The PDK used here is IHP SG13G2 with a modified .lib file: the timing, capacitance and power values were changed, while the .lef, .gds and wire RC files are unchanged. All results below are for the modified .lib, and differ from what the original PDK gives.

===== config.mk =====
export PLATFORM = ihp-sg13g2
export DESIGN_NAME = xbar_rr_flat
export DESIGN_NICKNAME = d
export VERILOG_FILES = /design/src/rtl/xbar_rr_pkg.sv /design/src/rtl/xbar_rr_if.sv /design/src/rtl/xbar_rr_fifo.sv /design/src/rtl/xbar_rr.sv /design/src/flat_wrapper.sv
export SDC_FILE = /design/constraint.sdc
export NUM_CORES = 1
export LEC_CHECK = 0
export ABC_CLOCK_PERIOD_IN_PS = 1300
export CAP_MARGIN = 0
export CORE_MARGIN = 20
export CORE_UTILIZATION = 50
export DETAILED_ROUTE_END_ITERATION = 10
export DONT_BUFFER_PORTS = 1
export LIB_FILES = /design/modified/sg13g2_stdcell_typ_1p20V_25C.lib
export PLACE_DENSITY = 0.81
export SYNTH_ARGS = -nofsm -noshare
export SYNTH_HDL_FRONTEND = slang
export SYNTH_SLANG_ARGS = --single-unit

===== constraint.sdc =====
create_clock -name clock -period 1.3 [get_ports clock]
set_clock_uncertainty 0.1 [all_clocks]
set_input_delay 0.26 -clock clock [delete_from_list [all_inputs] [get_ports clock]]
set_output_delay 0.26 -clock clock [all_outputs]
set_load 0.01 [all_outputs]

===== src/rtl/xbar_rr_pkg.sv =====
// Shared definitions for the round-robin crossbar: packet layout and default sizing.
package xbar_rr_pkg;

    localparam int unsigned DEF_NUM_SRC    = 4;
    localparam int unsigned DEF_NUM_DST    = 4;
    localparam int unsigned DEF_FIFO_DEPTH = 4;
    localparam int unsigned INDEX_W        = 8;
    localparam int unsigned DATA_W         = 16;

    typedef struct packed {
        logic               valid;
        logic [INDEX_W-1:0] index;
        logic [DATA_W-1:0]  data;
    } data_packet_t;

endpackage


===== src/rtl/xbar_rr_if.sv =====
// Source/destination bundle of the crossbar; master drives sources and consumers, slave is the crossbar.
interface xbar_rr_if
    import xbar_rr_pkg::*;
#(
    parameter int unsigned NUM_SRC    = DEF_NUM_SRC,
    parameter int unsigned NUM_DST    = DEF_NUM_DST,
    parameter int unsigned FIFO_DEPTH = DEF_FIFO_DEPTH,
    localparam int unsigned CNT_W     = $clog2(FIFO_DEPTH + 1)
);

    data_packet_t [NUM_SRC-1:0]            in_packet;
    logic         [NUM_SRC-1:0]            in_ready;
    data_packet_t [NUM_DST-1:0]            out_packet;
    logic         [NUM_DST-1:0]            out_valid;
    logic         [NUM_DST-1:0]            out_ready;
    logic         [NUM_DST-1:0][CNT_W-1:0] fifo_count;
    logic                                  busy;

    modport master (
        output in_packet,
        output out_ready,
        input  in_ready,
        input  out_packet,
        input  out_valid,
        input  fifo_count,
        input  busy
    );

    modport slave (
        input  in_packet,
        input  out_ready,
        output in_ready,
        output out_packet,
        output out_valid,
        output fifo_count,
        output busy
    );

endinterface


===== src/rtl/xbar_rr_fifo.sv =====
// Single-push/single-pop destination FIFO; full/empty come from the occupancy count.
module xbar_rr_fifo
    import xbar_rr_pkg::*;
#(
    parameter int unsigned FIFO_DEPTH = DEF_FIFO_DEPTH,
    localparam int unsigned PTR_W     = $clog2(FIFO_DEPTH),
    localparam int unsigned CNT_W     = $clog2(FIFO_DEPTH + 1)
) (
    input  logic             clock,
    input  logic             reset,
    input  logic             push,
    input  data_packet_t     push_data,
    input  logic             pop,
    output data_packet_t     head,
    output logic             not_empty,
    output logic             full,
    output logic [CNT_W-1:0] count
);

    data_packet_t     mem [FIFO_DEPTH];
    logic [PTR_W-1:0] wr_ptr_q, rd_ptr_q;
    logic [CNT_W-1:0] count_q, count_d;

    always_comb begin
        count_d = count_q;
        unique case ({push, pop})
            2'b10:   count_d = count_q + 1'b1;
            2'b01:   count_d = count_q - 1'b1;
            default: count_d = count_q;
        endcase
    end

    always_ff @(posedge clock) begin
        if (reset) begin
            wr_ptr_q <= '0;
            rd_ptr_q <= '0;
            count_q  <= '0;
        end else begin
            if (push) wr_ptr_q <= wr_ptr_q + 1'b1;
            if (pop)  rd_ptr_q <= rd_ptr_q + 1'b1;
            count_q <= count_d;
        end
    end

    // Storage carries no reset; stale entries are masked by the count.
    always_ff @(posedge clock) begin
        if (push) mem[wr_ptr_q] <= push_data;
    end

    assign head      = mem[rd_ptr_q];
    assign not_empty = (count_q != '0);
    assign full      = (count_q == CNT_W'(FIFO_DEPTH));
    assign count     = count_q;

endmodule


===== src/rtl/xbar_rr.sv =====
// Source-to-destination crossbar with a round-robin arbiter and a FIFO per destination.
module xbar_rr
    import xbar_rr_pkg::*;
#(
    parameter int unsigned NUM_SRC    = DEF_NUM_SRC,
    parameter int unsigned NUM_DST    = DEF_NUM_DST,
    parameter int unsigned FIFO_DEPTH = DEF_FIFO_DEPTH
) (
    input logic      clock,
    input logic      reset,
    xbar_rr_if.slave bus
);

    localparam int unsigned SRC_W = $clog2(NUM_SRC);
    localparam int unsigned DST_W = $clog2(NUM_DST);

    logic [NUM_SRC-1:0] grant [NUM_DST];
    logic [NUM_DST-1:0] space;
    logic [NUM_SRC-1:0] src_valid;

    for (genvar i = 0; i < NUM_SRC; i++) begin : g_src
        logic [DST_W-1:0] dst;
        assign src_valid[i]    = bus.in_packet[i].valid;
        assign dst             = bus.in_packet[i].index[DST_W-1:0];
        assign bus.in_ready[i] = grant[dst][i] & space[dst];
    end

    for (genvar d = 0; d < NUM_DST; d++) begin : g_dst
        logic [NUM_SRC-1:0] req;
        logic [SRC_W-1:0]   rr_ptr_q, gnt_idx;
        logic               gnt_any, pop, push, full;
        data_packet_t       push_data;

        for (genvar i = 0; i < NUM_SRC; i++) begin : g_req
            assign req[i] = bus.in_packet[i].valid &&
                            (bus.in_packet[i].index[DST_W-1:0] == DST_W'(d));
        end

        // First requester at or after rr_ptr_q, wrapping modulo NUM_SRC.
        always_comb begin
            int unsigned idx;
            idx     = 0;
            gnt_any = 1'b0;
            gnt_idx = '0;
            for (int unsigned k = 0; k < NUM_SRC; k++) begin
                idx = (int'(rr_ptr_q) + k) % NUM_SRC;
                if (!gnt_any && req[SRC_W'(idx)]) begin
                    gnt_any = 1'b1;
                    gnt_idx = SRC_W'(idx);
                end
            end
        end

        assign grant[d] = gnt_any ? (NUM_SRC'(1) << gnt_idx) : '0;
        assign pop      = bus.out_valid[d] & bus.out_ready[d];
        assign space[d] = ~full | pop;
        assign push     = gnt_any & space[d];

        always_comb begin
            push_data       = bus.in_packet[gnt_idx];
            push_data.valid = 1'b1;
        end

        always_ff @(posedge clock) begin
            if (reset) begin
                rr_ptr_q <= '0;
            end else if (push) begin
                rr_ptr_q <= (gnt_idx == SRC_W'(NUM_SRC - 1)) ? '0 : gnt_idx + 1'b1;
            end
        end

        xbar_rr_fifo #(
            .FIFO_DEPTH (FIFO_DEPTH)
        ) u_fifo (
            .clock     (clock),
            .reset     (reset),
            .push      (push),
            .push_data (push_data),
            .pop       (pop),
            .head      (bus.out_packet[d]),
            .not_empty (bus.out_valid[d]),
            .full      (full),
            .count     (bus.fifo_count[d])
        );
    end

    assign bus.busy = (|bus.out_valid) | (|src_valid);

endmodule

===== src/flat_wrapper.sv =====
// flat-port wrapper written by rule: the top's interface ports become plain ports
module xbar_rr_flat import xbar_rr_pkg::*;
#(
    parameter int unsigned NUM_SRC    = DEF_NUM_SRC,
    parameter int unsigned NUM_DST    = DEF_NUM_DST,
    parameter int unsigned FIFO_DEPTH = DEF_FIFO_DEPTH
)
  (clock, reset, bus_in_packet, bus_out_ready, bus_in_ready, bus_out_packet, bus_out_valid, bus_fifo_count, bus_busy);
  xbar_rr_if #(.NUM_SRC(NUM_SRC), .NUM_DST(NUM_DST), .FIFO_DEPTH(FIFO_DEPTH)) bus_i ();
  input logic clock;
  input logic reset;
  input wire logic [$bits(bus_i.in_packet)-1:0] bus_in_packet;
  input wire logic [$bits(bus_i.out_ready)-1:0] bus_out_ready;
  output wire logic [$bits(bus_i.in_ready)-1:0] bus_in_ready;
  output wire logic [$bits(bus_i.out_packet)-1:0] bus_out_packet;
  output wire logic [$bits(bus_i.out_valid)-1:0] bus_out_valid;
  output wire logic [$bits(bus_i.fifo_count)-1:0] bus_fifo_count;
  output wire logic [$bits(bus_i.busy)-1:0] bus_busy;
  assign bus_i.in_packet = bus_in_packet;
  assign bus_i.out_ready = bus_out_ready;
  assign bus_in_ready = bus_i.in_ready;
  assign bus_out_packet = bus_i.out_packet;
  assign bus_out_valid = bus_i.out_valid;
  assign bus_fifo_count = bus_i.fifo_count;
  assign bus_busy = bus_i.busy;
  xbar_rr #(.NUM_SRC(NUM_SRC), .NUM_DST(NUM_DST), .FIFO_DEPTH(FIFO_DEPTH)) u_core (.clock(clock), .reset(reset), .bus(bus_i));
endmodule

===== ihp-sg13g2_excerpts/config.mk =====
# From ihp-sg13g2/config.mk (excerpt)
# The design's config.mk overrides what is set with ?=.
export DONT_USE_CELLS += \
sg13g2_lgcp_1 \
sg13g2_sighold \
sg13g2_slgcp_1 \
sg13g2_dfrbp_2
export CORE_MARGIN ?= 17.5
export PLACE_DENSITY ?= 0.65
export MIN_ROUTING_LAYER    ?= Metal2
export MAX_ROUTING_LAYER    ?= Metal5

===== ihp-sg13g2_excerpts/tech.lef =====
# From ihp-sg13g2/lef/sg13g2_tech.lef (excerpt)
LAYER Metal2
  TYPE ROUTING ;
  DIRECTION VERTICAL ;
  PITCH 0.48 ;
  WIDTH 0.20 ;
END Metal2
LAYER Metal3
  TYPE ROUTING ;
  DIRECTION HORIZONTAL ;
  PITCH 0.42 ;
  WIDTH 0.20 ;
END Metal3
LAYER Metal4
  TYPE ROUTING ;
  DIRECTION VERTICAL ;
  PITCH 0.48 ;
  WIDTH 0.20 ;
END Metal4
LAYER Metal5
  TYPE ROUTING ;
  DIRECTION HORIZONTAL ;
  PITCH 0.42 ;
  WIDTH 0.20 ;
END Metal5
# From ihp-sg13g2/lef/sg13g2_stdcell.lef (excerpt)
SITE CoreSite
  CLASS CORE ;
  SIZE 0.48 BY 3.78 ;
END CoreSite

===== ihp-sg13g2_excerpts/setRC.tcl =====
# From ihp-sg13g2/setRC.tcl (excerpt)
# Resistance in kohm and capacitance in pF, per um of wire. Final timing uses extracted values instead.
set_layer_rc -layer Metal2 -resistance 2.53519E-03 -capacitance 1.69121E-04
set_layer_rc -layer Metal3 -resistance 1.54329E-03 -capacitance 1.82832E-04
set_layer_rc -layer Metal4 -resistance 6.31424E-04 -capacitance 1.66454E-04
set_layer_rc -layer Metal5 -resistance 6.84051E-04 -capacitance 8.57431E-05
set_wire_rc -signal -resistance 2.07259E-03 -capacitance 1.73072E-04
set_wire_rc -clock -resistance 2.48603E-03 -capacitance 1.44812E-04

===== ihp-sg13g2_excerpts/modified/cells.lib =====
/* modified .lib: these are not the original PDK's values */
/* Excerpt of the modified library that the flow read. Cells: for some kinds of gate, the type with
   the most instances after synthesis of run 1. Some cells of the worst setup path after synthesis
   of run 1 are included. Some of that path's arcs have their delay table, with only the index
   points near the path's slews and loads. Of an arc's conditions, only those that set its delay on
   the path are kept. The other tables are samples, cut to their first index points. Everything else
   is left out. */
/* /design/modified/sg13g2_stdcell_typ_1p20V_25C.lib (modified) */
library (sg13g2_stdcell_typ_1p20V_25C) {
  delay_model : table_lookup;
  capacitive_load_unit (1,pf);
  leakage_power_unit : "1pW";
  time_unit : "1ns";
  voltage_unit : "1V";
  input_threshold_pct_fall : 50;
  input_threshold_pct_rise : 50;
  nom_voltage : 1.2;
  output_threshold_pct_fall : 50;
  output_threshold_pct_rise : 50;
  slew_lower_threshold_pct_fall : 20;
  slew_lower_threshold_pct_rise : 20;
  slew_upper_threshold_pct_fall : 80;
  slew_upper_threshold_pct_rise : 80;
  power_lut_template (POWER_7x7ds1) {
    variable_1 : input_transition_time;
    variable_2 : total_output_net_capacitance;
  }
  lu_table_template (TIMING_DELAY_7x7ds1) {
    variable_1 : input_net_transition;
    variable_2 : total_output_net_capacitance;
  }
  power_lut_template (passive_POWER_7x1ds1) {
    variable_1 : input_transition_time;
  }
  cell (sg13g2_a21o_1) {
    area : 12.7008;
    pin (X) {
      direction : "output";
      function : "((A1*A2)+B1)";
      timing () {
        related_pin : "A2";
        timing_sense : positive_unate;
        timing_type : combinational;
        when : "!B1";
        cell_fall (TIMING_DELAY_7x7ds1) {
          index_1 ("0.0186, 0.0966");
          index_2 ("0.001, 0.0234, 0.039");
          values ( \
            "0.0583207, 0.0957191, 0.116704", \
            "0.0764463, 0.114226, 0.135175" \
          );
        }
      }
    }
    pin (A1) {
      direction : "input";
      capacitance : 0.00277193;
    }
    pin (A2) {
      direction : "input";
      capacitance : 0.00286349;
    }
    pin (B1) {
      direction : "input";
      capacitance : 0.00268426;
    }
  }
  cell (sg13g2_a21oi_1) {
    area : 9.072;
    cell_leakage_power : 136.228;
    pin (Y) {
      direction : "output";
      function : "!((A1*A2)+B1)";
    }
    pin (A1) {
      direction : "input";
      capacitance : 0.0030742;
    }
    pin (A2) {
      direction : "input";
      capacitance : 0.00311048;
    }
    pin (B1) {
      direction : "input";
      capacitance : 0.00293586;
    }
  }
  cell (sg13g2_and3_1) {
    area : 12.7008;
    pin (X) {
      direction : "output";
      function : "(A*B*C)";
      timing () {
        related_pin : "C";
        timing_sense : positive_unate;
        timing_type : combinational;
        cell_fall (TIMING_DELAY_7x7ds1) {
          index_1 ("0.0186, 0.0966, 0.174");
          index_2 ("0.001, 0.0234");
          values ( \
            "0.0608298, 0.112471", \
            "0.0946862, 0.14696", \
            "0.117631, 0.171114" \
          );
        }
      }
    }
    pin (A) {
      direction : "input";
      capacitance : 0.00309358;
    }
    pin (B) {
      direction : "input";
      capacitance : 0.00306758;
    }
    pin (C) {
      direction : "input";
      capacitance : 0.00307743;
    }
  }
  cell (sg13g2_and4_1) {
    area : 14.5152;
    cell_leakage_power : 391.925;
    pin (X) {
      direction : "output";
      function : "(A*B*C*D)";
    }
    pin (A) {
      direction : "input";
      capacitance : 0.00289112;
    }
    pin (B) {
      direction : "input";
      capacitance : 0.00304486;
    }
    pin (C) {
      direction : "input";
      capacitance : 0.00303925;
    }
    pin (D) {
      direction : "input";
      capacitance : 0.00304896;
    }
  }
  cell (sg13g2_buf_16) {
    area : 45.36;
    pin (X) {
      direction : "output";
      function : "A";
      timing () {
        related_pin : "A";
        timing_sense : positive_unate;
        timing_type : combinational;
        cell_rise (TIMING_DELAY_7x7ds1) {
          index_1 ("0.0186, 0.0966, 0.174");
          index_2 ("0.001, 0.3744");
          values ( \
            "0.0520517, 0.120846", \
            "0.0870573, 0.156962", \
            "0.109764, 0.181543" \
          );
        }
      }
    }
    pin (A) {
      direction : "input";
      capacitance : 0.0173909;
    }
  }
  cell (sg13g2_buf_2) {
    area : 9.072;
    cell_leakage_power : 263.24;
    pin (X) {
      direction : "output";
      function : "A";
    }
    pin (A) {
      direction : "input";
      capacitance : 0.00267165;
    }
  }
  cell (sg13g2_dfrbpq_1) {
    area : 48.9888;
    cell_leakage_power : 765.774;
    pin (Q) {
      direction : "output";
      function : "IQ";
      timing () {
        related_pin : "CLK";
        timing_sense : non_unate;
        timing_type : rising_edge;
        cell_rise (TIMING_DELAY_7x7ds1) {
          index_1 ("0.0186, 0.0966, 0.174");
          index_2 ("0.001, 0.0234");
          values ( \
            "0.0922241, 0.130718", \
            "0.114391, 0.153224", \
            "0.129536, 0.168297" \
          );
        }
      }
    }
    pin (CLK) {
      direction : "input";
      capacitance : 0.00304665;
      internal_power () {
        rise_power (passive_POWER_7x1ds1) {
          index_1 ("0.0186, 0.0966");
          values ( \
            "0.0125934, 0.012153" \
          );
        }
      }
    }
    pin (D) {
      direction : "input";
      capacitance : 0.00156158;
    }
    pin (RESET_B) {
      direction : "input";
      capacitance : 0.00559533;
    }
    ff (IQ,IQN) {
      clear : "RESET_B'";
      clocked_on : "CLK";
      next_state : "D";
    }
  }
  cell (sg13g2_inv_1) {
    area : 5.4432;
    cell_leakage_power : 143.017;
    pin (Y) {
      direction : "output";
      function : "!(A)";
      timing () {
        related_pin : "A";
        timing_sense : negative_unate;
        timing_type : combinational;
        cell_rise (TIMING_DELAY_7x7ds1) {
          index_1 ("0.0186, 0.0966");
          index_2 ("0.001, 0.0234, 0.039");
          values ( \
            "0.0195365, 0.0806521, 0.12173", \
            "0.0378417, 0.12101, 0.163725" \
          );
        }
      }
    }
    pin (A) {
      direction : "input";
      capacitance : 0.00355564;
    }
  }
  cell (sg13g2_mux2_1) {
    area : 18.144;
    cell_leakage_power : 391.679;
    pin (X) {
      direction : "output";
      function : "(!S*A0)+(S*A1)";
      timing () {
        related_pin : "A0";
        timing_sense : positive_unate;
        timing_type : combinational;
        cell_rise (TIMING_DELAY_7x7ds1) {
          index_1 ("0.0186, 0.0966");
          index_2 ("0.001, 0.0234");
          values ( \
            "0.0451022, 0.0854183", \
            "0.0653764, 0.105882" \
          );
        }
      }
      internal_power () {
        related_pin : "S";
        rise_power (POWER_7x7ds1) {
          index_1 ("0.0186, 0.0966, 0.174");
          index_2 ("0.001, 0.0234");
          values ( \
            "0.0106198, 0.0110651", \
            "0.010513, 0.0109357", \
            "0.0104764, 0.0108163" \
          );
        }
      }
    }
    pin (A0) {
      direction : "input";
      capacitance : 0.00361472;
    }
    pin (A1) {
      direction : "input";
      capacitance : 0.00374999;
    }
    pin (S) {
      direction : "input";
      capacitance : 0.0065654;
    }
  }
  cell (sg13g2_nand2_1) {
    area : 7.2576;
    cell_leakage_power : 161.679;
    pin (Y) {
      direction : "output";
      function : "!(A*B)";
    }
    pin (A) {
      direction : "input";
      capacitance : 0.00378057;
    }
    pin (B) {
      direction : "input";
      capacitance : 0.00390134;
    }
  }
  cell (sg13g2_nand3_1) {
    area : 9.072;
    pin (Y) {
      direction : "output";
      function : "!(A*B*C)";
      timing () {
        related_pin : "C";
        timing_sense : negative_unate;
        timing_type : combinational;
        cell_fall (TIMING_DELAY_7x7ds1) {
          index_1 ("0.0186, 0.0966");
          index_2 ("0.001, 0.0234, 0.039");
          values ( \
            "0.0325761, 0.109732, 0.162703", \
            "0.047249, 0.127545, 0.180799" \
          );
        }
      }
    }
    pin (A) {
      direction : "input";
      capacitance : 0.0037725;
    }
    pin (B) {
      direction : "input";
      capacitance : 0.00394243;
    }
    pin (C) {
      direction : "input";
      capacitance : 0.00390271;
    }
  }
  cell (sg13g2_nor2_1) {
    area : 7.2576;
    cell_leakage_power : 139.311;
    pin (Y) {
      direction : "output";
      function : "!(A+B)";
      internal_power () {
        related_pin : "B";
        rise_power (POWER_7x7ds1) {
          index_1 ("0.0186, 0.0966, 0.174");
          index_2 ("0.001, 0.0234");
          values ( \
            "0.00169615, 0.0020134", \
            "0.00163281, 0.00182107", \
            "0.00174982, 0.00180427" \
          );
        }
      }
    }
    pin (A) {
      direction : "input";
      capacitance : 0.00346638;
    }
    pin (B) {
      direction : "input";
      capacitance : 0.00332773;
    }
  }
  cell (sg13g2_nor4_1) {
    area : 10.8864;
    pin (Y) {
      direction : "output";
      function : "!(A+B+C+D)";
      timing () {
        related_pin : "D";
        timing_sense : negative_unate;
        timing_type : combinational;
        cell_rise (TIMING_DELAY_7x7ds1) {
          index_1 ("0.0186, 0.0966, 0.174");
          index_2 ("0.001, 0.0234");
          values ( \
            "0.0513233, 0.245292", \
            "0.0689331, 0.263635", \
            "0.0826106, 0.283149" \
          );
        }
      }
    }
    pin (A) {
      direction : "input";
      capacitance : 0.00340489;
    }
    pin (B) {
      direction : "input";
      capacitance : 0.00342342;
    }
    pin (C) {
      direction : "input";
      capacitance : 0.00338846;
    }
    pin (D) {
      direction : "input";
      capacitance : 0.00322915;
    }
  }
  cell (sg13g2_o21ai_1) {
    area : 9.072;
    cell_leakage_power : 189.96;
    pin (Y) {
      direction : "output";
      function : "!((A1+A2)*B1)";
      timing () {
        related_pin : "A1";
        timing_sense : negative_unate;
        timing_type : combinational;
        cell_rise (TIMING_DELAY_7x7ds1) {
          index_1 ("0.0186, 0.0966, 0.174");
          index_2 ("0.001, 0.0234, 0.039");
          values ( \
            "0.0574837, 0.192319, 0.284646", \
            "0.0819995, 0.220188, 0.312758", \
            "0.0979402, 0.244038, 0.336947" \
          );
        }
      }
    }
    pin (A1) {
      direction : "input";
      capacitance : 0.00515847;
    }
    pin (A2) {
      direction : "input";
      capacitance : 0.00511112;
    }
    pin (B1) {
      direction : "input";
      capacitance : 0.00491073;
    }
  }
  cell (sg13g2_or2_1) {
    area : 9.072;
    cell_leakage_power : 149.363;
    pin (X) {
      direction : "output";
      function : "(A+B)";
      timing () {
        related_pin : "A";
        timing_sense : positive_unate;
        timing_type : combinational;
        cell_rise (TIMING_DELAY_7x7ds1) {
          index_1 ("0.0186, 0.0966, 0.174");
          index_2 ("0.001, 0.0234");
          values ( \
            "0.0343837, 0.074628", \
            "0.0570535, 0.0976171", \
            "0.0716732, 0.112767" \
          );
        }
      }
    }
    pin (A) {
      direction : "input";
      capacitance : 0.00264156;
    }
    pin (B) {
      direction : "input";
      capacitance : 0.00245792;
    }
  }
  cell (sg13g2_tiehi) {
    area : 7.2576;
    cell_leakage_power : 90.5831;
    pin (L_HI) {
      direction : "output";
      function : "1";
    }
  }
  cell (sg13g2_xnor2_1) {
    area : 14.5152;
    cell_leakage_power : 255.145;
    pin (Y) {
      direction : "output";
      function : "!(A^B)";
      timing () {
        related_pin : "A";
        timing_sense : non_unate;
        timing_type : combinational;
        cell_rise (TIMING_DELAY_7x7ds1) {
          index_1 ("0.0186, 0.0966, 0.174");
          index_2 ("0.001, 0.0234, 0.039");
          values ( \
            "0.0331816, 0.113713, 0.168572", \
            "0.0499821, 0.133336, 0.188416", \
            "0.0604188, 0.150284, 0.20584" \
          );
        }
      }
    }
    pin (A) {
      direction : "input";
      capacitance : 0.00837647;
    }
    pin (B) {
      direction : "input";
      capacitance : 0.00758158;
    }
  }
}

Results with the modified .lib:
# Word level (Yosys, flattened, before mapping)

Memories as Yosys holds them, arrays and structs flattened. A register that Yosys moved wholly into a read port is not among the register bits.
Cells that the tools add are included.
W data, S select, Z words.

Register bits: 36
Memories: 4
Output and inout bits: 121
Bits in read-only memories: 0
Bits in latches: 0
Logic and storage cells: 311
Input port bits: 106
Bits in writable memories: 384

Memories:

| name                       | words | width | read ports | clocked after Yosys merged registers in | write ports | line               | text |
|---|---|---|---|---|---|---|---|
| u_core.g_dst[0].u_fifo.mem | 4     | 24    | 1          | 1                                       | 1           | xbar_rr_fifo.sv:20 | `data_packet_t mem [FIFO_DEPTH];` |
| u_core.g_dst[1].u_fifo.mem | 4     | 24    | 1          | 1                                       | 1           | xbar_rr_fifo.sv:20 |  |
| u_core.g_dst[2].u_fifo.mem | 4     | 24    | 1          | 1                                       | 1           | xbar_rr_fifo.sv:20 |  |
| u_core.g_dst[3].u_fifo.mem | 4     | 24    | 1          | 1                                       | 1           | xbar_rr_fifo.sv:20 |  |

Reduce and logical (&&, ||, !) cells: 54
Divide/modulo/power cells: 0
Bitwise gates (word level): 25
Equal/unequal tests: 28
Add/sub/neg operators: 32
Shift operators: 4
Multiplexer cells: 120
Magnitude comparators: 28
Multiply operators: 0

Operators with widths:

| kind                  | count |
|---|---|
| $bmux W25 S2          | 4 |
| $mux W24              | 4 |
| $lt A2 B3 Y1 const B  | 24 |
| $mux W2               | 30 |
| $mux W1               | 46 |
| $bmux W1 S2           | 20 |
| $add A2 B1 Y2 const B | 16 |
| $bmux W4 S2           | 4 |
| $eq A2 B2 Y1 const B  | 16 |
| $logic_and A1 B1 Y1   | 28 |
| $mux W4               | 6 |
| $pmux W3 S2           | 4 |
| $add A2 B2 Y2 const B | 8 |
| $eq A2 B1 Y1 const B  | 8 |
| $shl A1 B2 Y4 const A | 4 |
| $add A3 B1 Y3 const B | 4 |
| $and A1 B1 Y1         | 12 |
| $eq A3 B3 Y1 const B  | 4 |
| $ge A3 B3 Y1 const B  | 4 |
| $logic_not A1 Y1      | 12 |
| $not A2 Y3            | 4 |
| $reduce_bool A3 Y1    | 4 |
| $sub A3 B1 Y3 const B | 4 |
| $logic_not A2 Y1      | 4 |
| 5 further kinds       | 17 |

# Logic depth before layout (Yosys ltp)

Gate-level depths: netlist of run 1.

Word-level depth: 20
Mapped depth: 12
Depth with buffers taken out: 6

# By module

Synthesis of run 1 repeated with hierarchy kept, for this count alone.

Cell total of the unflattened synthesis: 1728
Area total of the unflattened synthesis: 41070.8 µm²

Modules (own cells, without submodules):

| module                                     | cells an instance | area each (µm²) | sequential area each (µm²) | times used |
|---|---|---|---|---|
| xbar_rr_fifo at u_core.g_dst[0].u_fifo ... | 289               | 8781.7          | 5339.8                     | 3 |
| xbar_rr_fifo at u_core.g_dst[1].u_fifo     | 289               | 8770.8          | 5339.8                     | 1 |
| xbar_rr                                    | 572               | 5955.0          | 391.9                      | 1 |

# Worst setup path before layout of run 1

Ideal clock, no wire load.

Path kind: input-to-output
From: input bus_in_packet[74]
To: output bus_in_ready[1]
Stages on the path: 11
Path slack: -70 ps
Arrival: 1010 ps
Data required time: 940 ps
Path buffers: 5
Path through: buf_16 -> nor2b_2 -> buf_4 -> nand3_1 -> buf_2 -> a21o_1 -> buf_4 -> buf_4 -> and3_1 -> nor4_1 -> nor2_1

Word-level cells in the longest chain between the ends: 19
Elaborated cells on any way between the ends: 104
Classes of those cells: shift (4); mux (71); bitwise (1); reduce/logical (28)

Ends and longest elaborated chain:

| item                                         | line               | text |
|---|---|---|
| from (decl)                                  | flat_wrapper.sv:12 | `input wire logic [$bits(bus_i.in_packet)-1:0] bus_in_packet;` |
| $logic_and A1 B1 Y1                          | xbar_rr.sv:35      | `assign req[i] = bus.in_packet[i].valid &&` |
| $bmux W1 S2                                  | xbar_rr.sv:47      | `if (!gnt_any && req[SRC_W'(idx)]) begin` |
| $mux W1 (implied by the code)                | xbar_rr.sv:47      |  |
| $mux W1                                      | xbar_rr.sv:47      |  |
| $logic_not A1 Y1                             | xbar_rr.sv:47      |  |
| $logic_and A1 B1 Y1                          | xbar_rr.sv:47      |  |
| $mux W1                                      | xbar_rr.sv:47      |  |
| $logic_not A1 Y1                             | xbar_rr.sv:47      |  |
| [2 not listed]                               | n/a                |  |
| $logic_not A1 Y1                             | xbar_rr.sv:47      |  |
| $logic_and A1 B1 Y1                          | xbar_rr.sv:47      |  |
| $mux W2                                      | xbar_rr.sv:47      |  |
| $shl A1 B2 Y4                                | xbar_rr.sv:54      | `assign grant[d] = gnt_any ? (NUM_SRC'(1) << gnt_idx) : '0;` |
| $mux W4                                      | xbar_rr.sv:54      |  |
| $bmux W4 S2 *                                | xbar_rr.sv:25      | `assign bus.in_ready[i] = grant[dst][i] & space[dst];` |
| $mux W2 (implied by the code) * (2 in a row) | xbar_rr.sv:25      |  |
| $and A1 B1 Y1 *                              | xbar_rr.sv:25      |  |
| to (decl)                                    | flat_wrapper.sv:14 | `output wire logic [$bits(bus_i.in_ready)-1:0] bus_in_ready;` |

Every way passes the cells marked *; elsewhere a longest branch is shown, timed or not. The select of a mux whose other input is x is not followed.

# Worst setup path after layout of run 1

From: input bus_in_packet[66]
To: output bus_in_ready[1]

Word-level cells in the longest chain between the ends: 20
Elaborated cells on any way between the ends: 108
Classes of those cells: eq/ne (3); shift (4); mux (71); bitwise (1); reduce/logical (29)

Ends and longest elaborated chain:

| item                                         | line          | text |
|---|---|---|
| $eq A2 B2 Y1, or another cell as far along   | xbar_rr.sv:36 | `(bus.in_packet[i].index[DST_W-1:0] == DST_W'(d));` |
| $logic_and A1 B1 Y1                          | xbar_rr.sv:35 |  |
| $bmux W1 S2                                  | xbar_rr.sv:47 |  |
| $mux W1 (implied by the code)                | xbar_rr.sv:47 |  |
| $mux W1                                      | xbar_rr.sv:47 |  |
| $logic_not A1 Y1                             | xbar_rr.sv:47 |  |
| $logic_and A1 B1 Y1                          | xbar_rr.sv:47 |  |
| $mux W1                                      | xbar_rr.sv:47 |  |
| [3 not listed]                               | n/a           |  |
| $logic_not A1 Y1                             | xbar_rr.sv:47 |  |
| $logic_and A1 B1 Y1                          | xbar_rr.sv:47 |  |
| $mux W2                                      | xbar_rr.sv:47 |  |
| $shl A1 B2 Y4                                | xbar_rr.sv:54 |  |
| $mux W4                                      | xbar_rr.sv:54 |  |
| $bmux W4 S2 *                                | xbar_rr.sv:25 |  |
| $mux W2 (implied by the code) * (2 in a row) | xbar_rr.sv:25 |  |
| $and A1 B1 Y1 *                              | xbar_rr.sv:25 |  |

Marks and branches as above.

# The excerpt's cells in the synthesized netlist of run 1

Instances and area:

| library cell     | count | total area (µm²) |
|---|---|---|
| dfrbpq_1         | 428   | 20967.2 |
| nor2_1           | 243   | 1763.6 |
| mux2_1           | 179   | 3247.8 |
| a21oi_1          | 165   | 1496.9 |
| buf_2            | 147   | 1333.6 |
| nand2_1          | 138   | 1001.5 |
| o21ai_1          | 101   | 916.3 |
| inv_1            | 60    | 326.6 |
| nand3_1          | 43    | 390.1 |
| and4_1           | 25    | 362.9 |
| or2_1            | 15    | 136.1 |
| xnor2_1          | 12    | 174.2 |
| and3_1           | 12    | 152.4 |
| nor4_1           | 12    | 130.6 |
| a21o_1           | 6     | 76.2 |
| buf_16           | 5     | 226.8 |
| tiehi            | 1     | 7.3 |
| other types (23) | 739   | 11486.7 |
| total            | 2331  | 44196.7 |

# Worst setup path after synthesis of run 1, arc by arc

Ideal clock, no wire load.

Path kind: input-to-output
Input arrival: 0.2600 ns

Arcs:

| library cell | pins     | edge in and out | input slew (ns) | load capacitance (pF) | cell delay (ns) |
|---|---|---|---|---|---|
| buf_16       | A to X   | rise to rise    | 0.0000          | 0.0259                | 0.0483 |
| nor2b_2      | B_N to Y | rise to rise    | 0.0182          | 0.0039                | 0.0627 |
| buf_4        | A to X   | rise to rise    | 0.0256          | 0.0211                | 0.0846 |
| nand3_1      | C to Y   | rise to fall    | 0.0358          | 0.0026                | 0.0415 |
| buf_2        | A to X   | fall to fall    | 0.0319          | 0.0177                | 0.0835 |
| a21o_1       | A2 to X  | fall to fall    | 0.0375          | 0.0036                | 0.0671 |
| buf_4        | A to X   | fall to fall    | 0.0173          | 0.0185                | 0.0688 |
| buf_4        | A to X   | fall to fall    | 0.0271          | 0.0369                | 0.0851 |
| and3_1       | C to X   | fall to fall    | 0.0397          | 0.0066                | 0.0830 |
| nor4_1       | D to Y   | fall to rise    | 0.0293          | 0.0034                | 0.0746 |
| nor2_1       | B to Y   | rise to fall    | 0.0882          | 0.0100                | 0.0508 |

Arrival: 1.0099 ns
Data required time: 0.9400 ns
Path slack: -0.0699 ns

Results with the modified .lib:
==> flow_summary.yaml, run 1 <==
run_status:
  status: "complete, but fails checks"
  violations: "negative setup slack"
synth:
  yosys.area.top_type: "dfrbpq_1"
  avgSynthCellArea_sq_um: 19.0
  yosysUniqueCellTypes: 40
  synth_area_sq_mm: 0.0442
  ys_top_cells_by_count: "428 x dfrbpq_1, 243 x nor2_1, 179 x mux2_1"
  syn_inst: 2331
  ys.flop_type: "dfrbpq_1"
  synth_area_leaders: "dfrbpq_1 47%, mux4_1 8.6%, mux2_1 7.3%"
  synth_seq_area_share_pct: 47.4
  yosysMostFrequentCell: "dfrbpq_1"
  ys_warn_count: 1
  synth-seq-cells: 428
  synth_top_area_share_pct: 47.4
detailed_routing:
  first_pass_iters: 5
  wl_metal4_mm: 10.1
  via_per_inst: 6.93
  postRouteAntennaNets: 0
  drc: 0
  vias: 19600
  drt_first_iter_violations: 1865
  drt_wl_total_mm: 106
  drt-metal2-wl_mm: 50.2
  route.metal3.wl_mm: 45.1
  wl_per_cell_um: 37.6
layout:
  fin_util_pct: 59.2
  antenna_cells: 0
  drive_gt1_share_pct: 15.7
  syn_to_final_growth_pct: 15.9
  nNetsFinal: 2929
critical_path:
  startpoint_type: "input pin"
  r2r_slack_ns: 0.02
  cp-end-kind: "primary output"
  arrival_ns: 0.96
  crit_type: "in -> out"
  cp_max_fo: 8
  critPathSlowestCell: "nand3b_1"
  cp_slowest_stage_delay_ns: 0.14
  worstPathRequired_ns: 0.94
  crit_chain: "nand3b_1 -> buf_1 -> o21ai_1 -> a221oi_1 -> buf_2 -> nor4_2 -> nor2_2"
pwr:
  worst_ir_drop_vdd_v: 0.0126
  total_power_mw: 48.4
  total_leakage_power_nw: 4050
  p_per_area_mw_per_mm2: 944
placed_design:
  post-dp-hpwl_mm: 82.5
  numPortBuffers: 0
  place_congestion: 0.566
clocking:
  cts_tree: "built"
  cts.sinks: 428
  clkTransAtPathRegs_ns: 0.02
  ctsLongestPathBuffers: 3
  clock_latency_ns: 0.27
  cts_buffers: 63
  cts_root_buf: "buf_16"
  htreeDepth: 3
sta:
  hold_viol: 0
  min_period_ns: 1.32
  maxSlewViolCount: 0
  final_critical_path_setup_slack_ns: -0.0170
  whs_ns: 0.0377
  worstMarginPinSlew_ns: 0.306
  rsz0062_at_grt: "yes"
  fmax_ghz: 0.759
  final.period_utilization_pct: 101
  setup_viol: 1
  drv_fanout: 0
  slew_headroom_pct: 87.8
die:
  std_cell_rows: 77
  die_x_um: 337
  die-area_sq_mm: 0.114
  io_pins: 227
  coreArea_sq_mm: 0.0865
  nWellTaps: 0
  die_y_um: 337
  initial_core_util_pct: 51.1
global_routing:
  antenna_found_initial: 0
  grt_pass1_vias: 19000
  grt_max_degree: 31
  grt_pass1_wl_mm: 151
  globalRouteTotalUtil_pct: 11.7
  grt_overflow_total: 0
hold_path:
  hold_path_class: "in -> reg"
job:
  max_cap_violations: 0
-- kinds of logic after synthesis --
group,Yosys count,synth area share [%]
AND/OR/NAND/NOR,710,14.1
AO/OA/AOI/OAI,456,11.2
buffers and inverters,436,10.5
flip-flops,428,47.4
multiplexers,279,16.0
XOR/XNOR,21,0.690
other,1,0.0164
-- state kept, by name, summed over array words and instances, names as in the netlist, named ones only --
| name | flops |
|---|---|
| u_core.g_dst.u_fifo.mem | 384 |
| u_core.g_dst.u_fifo.count | 12 |
| u_core.g_dst.rr_ptr_q | 8 |
| u_core.g_dst.u_fifo.rd_ptr_q | 8 |
| u_core.g_dst.u_fifo.wr_ptr_q | 8 |
-- area by class of cell --
| type | instances | area (sq um) |
|---|---|---|
| Tie cell | 432 | 3140 |
| Inverter | 65 | 383 |
| Sequential cell | 428 | 21000 |
| Clock inverter | 1 | 10.9 |
| Timing Repair Buffer | 367 | 5100 |
| Fill cell | 4150 | 35200 |
| Multi-Input combinational cell | 1466 | 18700 |
| Clock buffer | 65 | 2950 |
-- worst max-delay path, delay by kind of cell --
family	cells	cell delay (ns)
compound gates	2	0.15
buf+inv	2	0.21
simple gates	3	0.33
-- worst paths after layout --
kind,from,endpoint,depth (start not counted)
setup / recovery,bus_in_packet[66],bus_in_ready[1],7
hold reg to reg,u_core.g_dst[1].u_fifo.mem[1][16],u_core.g_dst[1].u_fifo.mem[1][16],1
setup reg to reg,u_core.g_dst[3].rr_ptr_q[0],u_core.g_dst[3].u_fifo.mem[3][10],10
hold / removal,bus_out_ready[2],u_core.g_dst[2].u_fifo.count[2],3
-- power breakdown --
| part | internal, mW | switching [mW] | total [mW] |
|---|---|---|---|
| logic | 4.34 | 3.96 | 8.29 |
| registers | 27.9 | 2.13 | 30.0 |
| clock network | 6.04 | 4.03 | 10.1 |
| total | 38.2 | 10.1 | 48.4 |
-- placed cells by master, fill, tap and decap left out, types with 65 or more instances in the layout --
cell type	Yosys	layout
dfrbpq_1	428	415
nand4_1	81	81
tiehi	1	432
buf_8	34	108
a21oi_2	81	83
buf_1	105	120
o21ai_1	101	101
a21oi_1	165	163
buf_2	147	65
buf_4	80	66
mux4_1	100	100
buf_16	5	65
nor2_1	243	240
nand2_1	138	138
mux2_1	179	179
-- per-layer routing --
metal | vias up | track usage (%) | share of wire (%)
Metal5 | - | 0.0876 | 0.72
Metal4 | 110 | 1.98 | 9.5
Metal3 | 1223 | 18.1 | 42
Metal2 | 9055 | 28.0 | 47
Metal1 | 9195 | - | -
-- repair_timing --
item                                   4_1_cts  5_1_grt
setup buffers                               13       14
pin swaps                                   11       12
hold buffers                                 8        0
gates resized for setup                     35       23
endpoints found under the hold margin       41        0
setup endpoints to repair                   57       21
-- stage by stage --
stage / std cells / worst slack [ns] / setup TNS, ns / area [sq um]
2_1_floorplan: 2762 / -0.0641 / -0.0694 / 47500
3_3_place_gp: 2718 / -0.176 / -5.00 / 47700
3_5_place_dp: 2718 / -0.220 / -10.61 / 47700
4_1_cts: 2805 / -0.0360 / -0.0360 / 51000
5_1_grt: 2824 / -0.0458 / -0.125 / 51200
6_report: 2824 / -0.0170 / -0.0170 / 51200
Note: power is estimated with default switching activity, not from simulation.
==> run 2, diff against run 1 <==
- ABC_CLOCK_PERIOD_IN_PS: 1300 -> 1100
- SYNTH_HIERARCHICAL: unset -> 1
- clock period: 1.3 -> 1.1 ns (I/O delays scaled with it)
Results with the modified .lib:
==> run 2 against run 1 <==
The flow still finishes with violations (negative setup slack); flip-flop and latch count increased by 16; non-clock buffer count rose by 108; synthesized area down 7.1%; clock power is 20% higher.
==> flow_summary.yaml, run 2 <==
placed_design:
  numPortBuffers: 0
  dpl_cell_area_sq_mm: 0.0468
  dpl.cell_count: 2369
  post-dp-hpwl_mm: 78.3
  place_congestion: 0.625
detailed_routing:
  drc: 0
  wl_per_cell_um: 41.6
  drt_first_iter_violations: 1497
  postRouteAntennaNets: 0
  vias: 17200
  via_per_inst: 6.65
  drt_wl_total_mm: 108
  first_pass_iters: 5
pwr:
  p_switching_mw: 16.3
  power_frac_seq_pct: 56.2
  netSwitchingFraction_pct: 22.7
  p_int_mw: 55.5
  p_comb_share_pct: 27.0
  p_per_area_mw_per_mm2: 1350
  clock_power_share_pct: 16.9
  total_leakage_power_nw: 3500
  worst_ir_drop_vdd_v: 0.0300
sta:
  maxSlewViolCount: 0
  whs_ns: 0.0330
  tns_ns: -12.49
  hold_viol: 0
  final.period_utilization_pct: 114
  worstMarginPinSlew_ns: 0.279
  drv_fanout: 0
  min_period_ns: 1.25
  fmax_ghz: 0.800
  final_critical_path_setup_slack_ns: -0.149
  setup_viol: 241
  rsz0062_at_grt: "yes"
  slew_headroom_pct: 88.9
global_routing:
  globalRouteTotalUtil_pct: 12.7
  grt_overflow_total: 0
  grt_pass1_wl_mm: 150
  use_metal2_pct: 30.0
  antenna_found_initial: 3
  grt_busiest_layer: "Metal2"
  grt_pass1_vias: 17400
  use_metal3_pct: 18.3
  grt_max_degree: 31
  grt.metal4_usage_pct: 3.83
run_status:
  violations: "negative setup slack"
  status: "complete, but fails checks"
layout:
  final_common_cell: "tiehi"
  largest_reg_flops: 400
  register_area_sq_mm: 0.0218
  syn_to_final_growth_pct: 29.1
  final_cell_mix: "460 x tiehi, 425 x dfrbpq_1, 393 x mux2_1, 150 x nand2_1, 143 x a22oi_1"
  regMostFlops: "u_core/g_dst.u_fifo/mem"
  drive_gt1_share_pct: 16.6
  multi_input_area_sq_mm: 0.0173
  stdcell_count: 2592
  fin_area_sq_mm: 0.0530
  fin_util_pct: 65.4
  nNetsFinal: 2686
  nFillCells: 3396
job:
  max_cap_violations: 0
synth:
  synth-compound-area-share_pct: 5.55
  ys_top_cells_by_count: "444 x dfrbpq_1, 393 x mux2_1, 165 x nand2_1"
  synth-xor-area-share_pct: 0.848
  yosysUniqueCellTypes: 36
  synth_seq_area_share_pct: 53.0
  yosys.area.top_type: "dfrbpq_1"
  synth_area_leaders: "dfrbpq_1 53%, mux2_1 17%, mux4_1 9.6%"
  synth_top_area_share_pct: 53.0
  ys.flop_type: "dfrbpq_1"
  synth-seq-cells: 444
  avgSynthCellArea_sq_um: 23.8
  synth-simple-area-share_pct: 7.31
  syn_inst: 1728
  ys_warn_count: 8
  synth_area_sq_mm: 0.0411
  synthMuxAreaShare_pct: 28.0
  synth_comb_area_leader: "multiplexers"
  yosysMostFrequentCell: "dfrbpq_1"
critical_path:
  worstPathRequired_ns: 0.78
  critPathBufInv: 2
  critPathSlowestCell: "nor4_2"
  critPathTopFamily: "simple AND/OR/NAND/NOR gates"
  startpoint_type: "flip-flop"
  cp_slowest_stage_delay_ns: 0.14
  arrival_ns: 0.93
  crit_type: "reg -> out"
  cp_max_fo: 4
  crit_chain: "buf_8 -> nand2_2 -> and2_1 -> a221oi_1 -> buf_8 -> nor4_2 -> nor2_2"
  cp-end-kind: "primary output"
  path_common_cell: "buf_8"
clocking:
  cts_buffers: 65
  clkTransAtPathRegs_ns: 0.02
  htreeDepth: 3
  clock_latency_ns: 0.27
  cts_root_buf: "buf_16"
  ctsLongestPathBuffers: 3
  cts.sinks: 444
  cts_tree: "built"
die:
  initial_core_util_pct: 50.6
  die_y_um: 327
  die-area_sq_mm: 0.107
  nWellTaps: 0
  std_cell_rows: 75
  io_pins: 227
  die_x_um: 327
  coreArea_sq_mm: 0.0811
hold_path:
  hold_path_class: "in -> reg"
[run 2: changes by cell type after synthesis, moves of 80 or more]
cell     change
nor2_1     -189
mux2_1     +214
a22oi_1     +88
buf_1       -86
buf_2       -92
nand4_1     -80
a21oi_1    -142
[run 2: stage by stage]
| stage | total power, mW | setup WS [ns] |
|---|---|---|
| after global routing | 74.0 | -0.225 |
| final | 71.7 | -0.149 |
| after floorplan | 53.1 | -0.260 |
| after global placement | 57.3 | -0.251 |
| after CTS | 71.1 | -0.191 |
| after detailed placement | 58.0 | -0.233 |
[run 2: path summary, 6_finish.rpt]
path	cells past startpoint	start	end	slack, ns
hold reg to reg	1	u_core/g_dst[1].u_fifo/mem[1][8]	u_core/g_dst[1].u_fifo/mem[1][8]	0.08
setup reg to reg	10	u_core/g_dst[1].rr_ptr_q[1]	u_core/g_dst[1].u_fifo/mem[3][5]	-0.13
setup / recovery	7	u_core/g_dst[1].rr_ptr_q[1]	bus_in_ready[2]	-0.15
hold / removal	3	bus_in_packet[44]	u_core/g_dst[2].u_fifo/mem[3][19]	0.03
[run 2: cell type report]
class / instances / share of cell area [%]
Antenna cell: 13 / 0.133
Clock buffer: 65 / 5.56
Clock inverter: 1 / 0.0205
Inverter: 17 / 0.257
Multi-Input combinational cell: 1117 / 32.6
Sequential cell: 444 / 41.1
Tie cell: 460 / 6.29
Timing Repair Buffer: 475 / 14.0
[run 2: layer usage]
layer	vias up	routed length, um
Metal2	8098	51900
Metal3	954	43100
Metal1	8098	-
Metal4	74	12300
Metal5	-	675
[run 2: worst min-delay path: cells and delay by family]
family	cells	cell delay [ns]
muxes	1	0.06
and+or+nand+nor	1	0.05
AOI/OAI and AO/OA	1	0.03
[run 2: cell families after synthesis]
| family | Yosys count |
|---|---|
| AO/OA/AOI/OAI | 213 |
| XOR/XNOR | 24 |
| buffers and inverters | 162 |
| multiplexers | 517 |
| AND/OR/NAND/NOR | 363 |
| flip-flops | 444 |
| other | 5 |
[run 2: what timing repair did]
item,in CTS,in global routing
hold buffers,84,4
setup buffers,41,35
gates resized for setup,116,88
setup endpoints to repair,375,459
endpoints found under the hold margin,139,9
pin swaps,40,37
[run 2: power groups by stage]
stage | clock network (mW) | registers, mW | logic [mW]
after CTS | 12.1 | 40.1 | 18.9
after detailed placement | 0 | 40.2 | 17.8
after global routing | 12.6 | 40.8 | 20.5
after global placement | 0 | 39.8 | 17.5
after floorplan | 0 | 38.9 | 14.2
final | 12.1 | 40.3 | 19.4
==> run 3, diff against run 2 <==
- MAX_ROUTING_LAYER: unset -> Metal4
Results with the modified .lib:
==> run 3 against run 2 <==
The run still ends with negative setup slack unresolved; total power rose by 0.82%; non-clock buffer count is 31 higher; final cell count rose by 0.85%; register-to-register slack is essentially flat; sequential power hardly changed; combinational power increased by 2%; routed wire length grew 4.0%; die area unchanged; via count increased by 4.2%; setup slack got worse by 0.0041 ns; worst hold slack lost 0.0026 ns; final area is 1.5% higher; largest power group unchanged; highest routed layer is now Metal4.
==> flow_summary.yaml, run 3 (same netlist as run 2, synthesis figures left out) <==
critical_path:
  worstPathRequired_ns: 0.78
  worstReg2RegStart: "u_core/g_dst[1].rr_ptr_q[1]"
  startpoint_type: "flip-flop"
  cp_max_fo: 6
  cp-end-kind: "primary output"
  cp_slowest_stage_delay_ns: 0.15
  arrival_ns: 0.93
  critPathSlowestCell: "o21ai_1"
  r2r_slack_ns: -0.12
  crit_chain: "buf_2 -> mux2_1 -> o21ai_1 -> buf_8 -> a22oi_1 -> a21oi_2"
  crit_type: "reg -> out"
  r2r_cells: 10
  r2r-end: "u_core/g_dst[1].u_fifo/mem[3][5]"
pwr:
  total_power_mw: 72.3
  total_leakage_power_nw: 3460
  p_per_area_mw_per_mm2: 1340
  worst_ir_drop_vdd_v: 0.0425
clocking:
  clock_latency_ns: 0.27
  cts.sinks: 444
  cts_root_buf: "buf_16"
  cts_tree: "built"
  cts_buffers: 65
  clkTransAtPathRegs_ns: 0.02
  ctsLongestPathBuffers: 3
  htreeDepth: 3
layout:
  final_cell_mix: "460 x tiehi, 424 x dfrbpq_1, 393 x mux2_1, 143 x a22oi_1, 142 x nand2_1"
  regMostFlops: "u_core/g_dst.u_fifo/mem"
  final_common_cell: "tiehi"
  syn_to_final_growth_pct: 31.1
  nFillCells: 3323
  largest_reg_flops: 400
  drive_gt1_share_pct: 17.1
  fin_util_pct: 66.4
  fin_area_sq_mm: 0.0538
  stdcell_count: 2614
  nNetsFinal: 2717
run_status:
  violations: "negative setup slack"
  status: "complete, but fails checks"
hold_path:
  worstHoldPathCells: 3
  min_to: "u_core/g_dst[1].u_fifo/mem[2][8]"
  hold_path_class: "in -> reg"
  worstHoldStart: "bus_in_packet[8]"
die:
  std_cell_rows: 75
  coreArea_sq_mm: 0.0811
  die-area_sq_mm: 0.107
  nWellTaps: 0
  die_y_um: 327
  io_pins: 227
  initial_core_util_pct: 50.6
  die_x_um: 327
sta:
  min_period_ns: 1.25
  worstMarginPinSlew_ns: 0.297
  maxSlewViolCount: 0
  hold_viol: 0
  rsz0062_at_grt: "yes"
  slew_headroom_pct: 88.2
  drv_fanout: 0
  fmax_ghz: 0.798
  final_critical_path_setup_slack_ns: -0.154
  setup_viol: 305
  whs_ns: 0.0304
  final.period_utilization_pct: 114
global_routing:
  globalRouteTotalUtil_pct: 17.6
  grt_pass1_wl_mm: 152
  grt_pass1_vias: 17500
  grt_max_degree: 31
  antenna_found_initial: 1
  grt_overflow_total: 0
detailed_routing:
  wl_per_cell_um: 43.0
  drt_wl_total_mm: 112
  drc: 0
  first_pass_iters: 7
  drt_first_iter_violations: 1663
  via_per_inst: 6.87
  postRouteAntennaNets: 0
  vias: 18000
placed_design:
  place_congestion: 0.786
  dpl_cell_area_sq_mm: 0.0468
  numPortBuffers: 0
  post-dp-hpwl_mm: 78.3
  dpl.cell_count: 2369
job:
  max_cap_violations: 0
-- run 3: cell count changes in the layout (fill, tap and decap cells not counted), sizes merged --
cell         previous run  this run
antennanp              13         4
buf                   452       467
dlygate4sd3            87       103
-- run 3: report_power, final --
group          total [mW]  internal, mW  switching [mW]
clock network        12.2          7.15            5.01
logic                19.8          11.8            8.03
registers            40.3          36.7            3.59
-- run 3: stage by stage --
| stage | TNS [ns] | setup WS, ns |
|---|---|---|
| after CTS | -8.79 | -0.191 |
| after global routing | -33.11 | -0.229 |
| after floorplan | -41.56 | -0.260 |
| after global placement | -49.70 | -0.251 |
| after detailed placement | -61.13 | -0.233 |
| final | -16.98 | -0.154 |
-- run 3: how the worst max path moves through the flow --
| stage | startpoint | to | slack, ns |
|---|---|---|---|
| 3_5_place_dp | bus_in_packet[17] | u_core/g_dst[1].u_fifo/mem[0][8] | -0.23 |
| 5_1_grt | u_core/g_dst[2].u_fifo/count[0] | bus_in_ready[1] | -0.23 |
| 2_1_floorplan | bus_in_packet[16] | u_core/g_dst[2].u_fifo/mem[0][17] | -0.26 |
| 6_report | u_core/g_dst[2].rr_ptr_q[0] | bus_in_ready[0] | -0.15 |
| 4_1_cts | u_core/g_dst[2].u_fifo/count[1] | bus_in_ready[1] | -0.19 |
| 3_3_place_gp | bus_in_packet[67] | u_core/g_dst[1].u_fifo/mem[0][8] | -0.25 |
-- run 3: worst max-delay path: cells and delay by family, from the launching register on --
kind	cells	cell delay (ns)
buf+inv	2	0.19
flops	1	0.12
mux	1	0.07
compound gates	3	0.28
-- run 3: layout make-up --
| class | count | area (sq um) | area share, % |
|---|---|---|---|
| flip-flops and latches | 444 | 21800 | 40.5 |
| multi-input cells | 1117 | 17300 | 32.2 |
| repair buffers | 506 | 8270 | 15.4 |
| tie cells | 460 | 3340 | 6.20 |
| clock buffers | 65 | 2950 | 5.48 |
| inverters | 17 | 136 | 0.253 |
| diodes | 4 | 21.8 | 0.0404 |
| clock inverters | 1 | 10.9 | 0.0202 |
-- run 3: metal layers --
layer   vias up  wire length (um)  GRT usage, %
Metal5        -                 0             -
Metal4        0             12100          2.39
Metal3     1269             45500          18.7
Metal2     8528             54700          31.4
Metal1     8154                 -             -
-- run 3: timing repair --
| action | 4_1_cts | 5_1_grt |
|---|---|---|
| hold buffers | 84 | 20 |
| hold endpoints to repair | 139 | 26 |
| gates resized for setup | 116 | 136 |
| endpoints found under the setup margin | 375 | 470 |
| setup buffers | 41 | 86 |
| pin swaps | 40 | 52 |
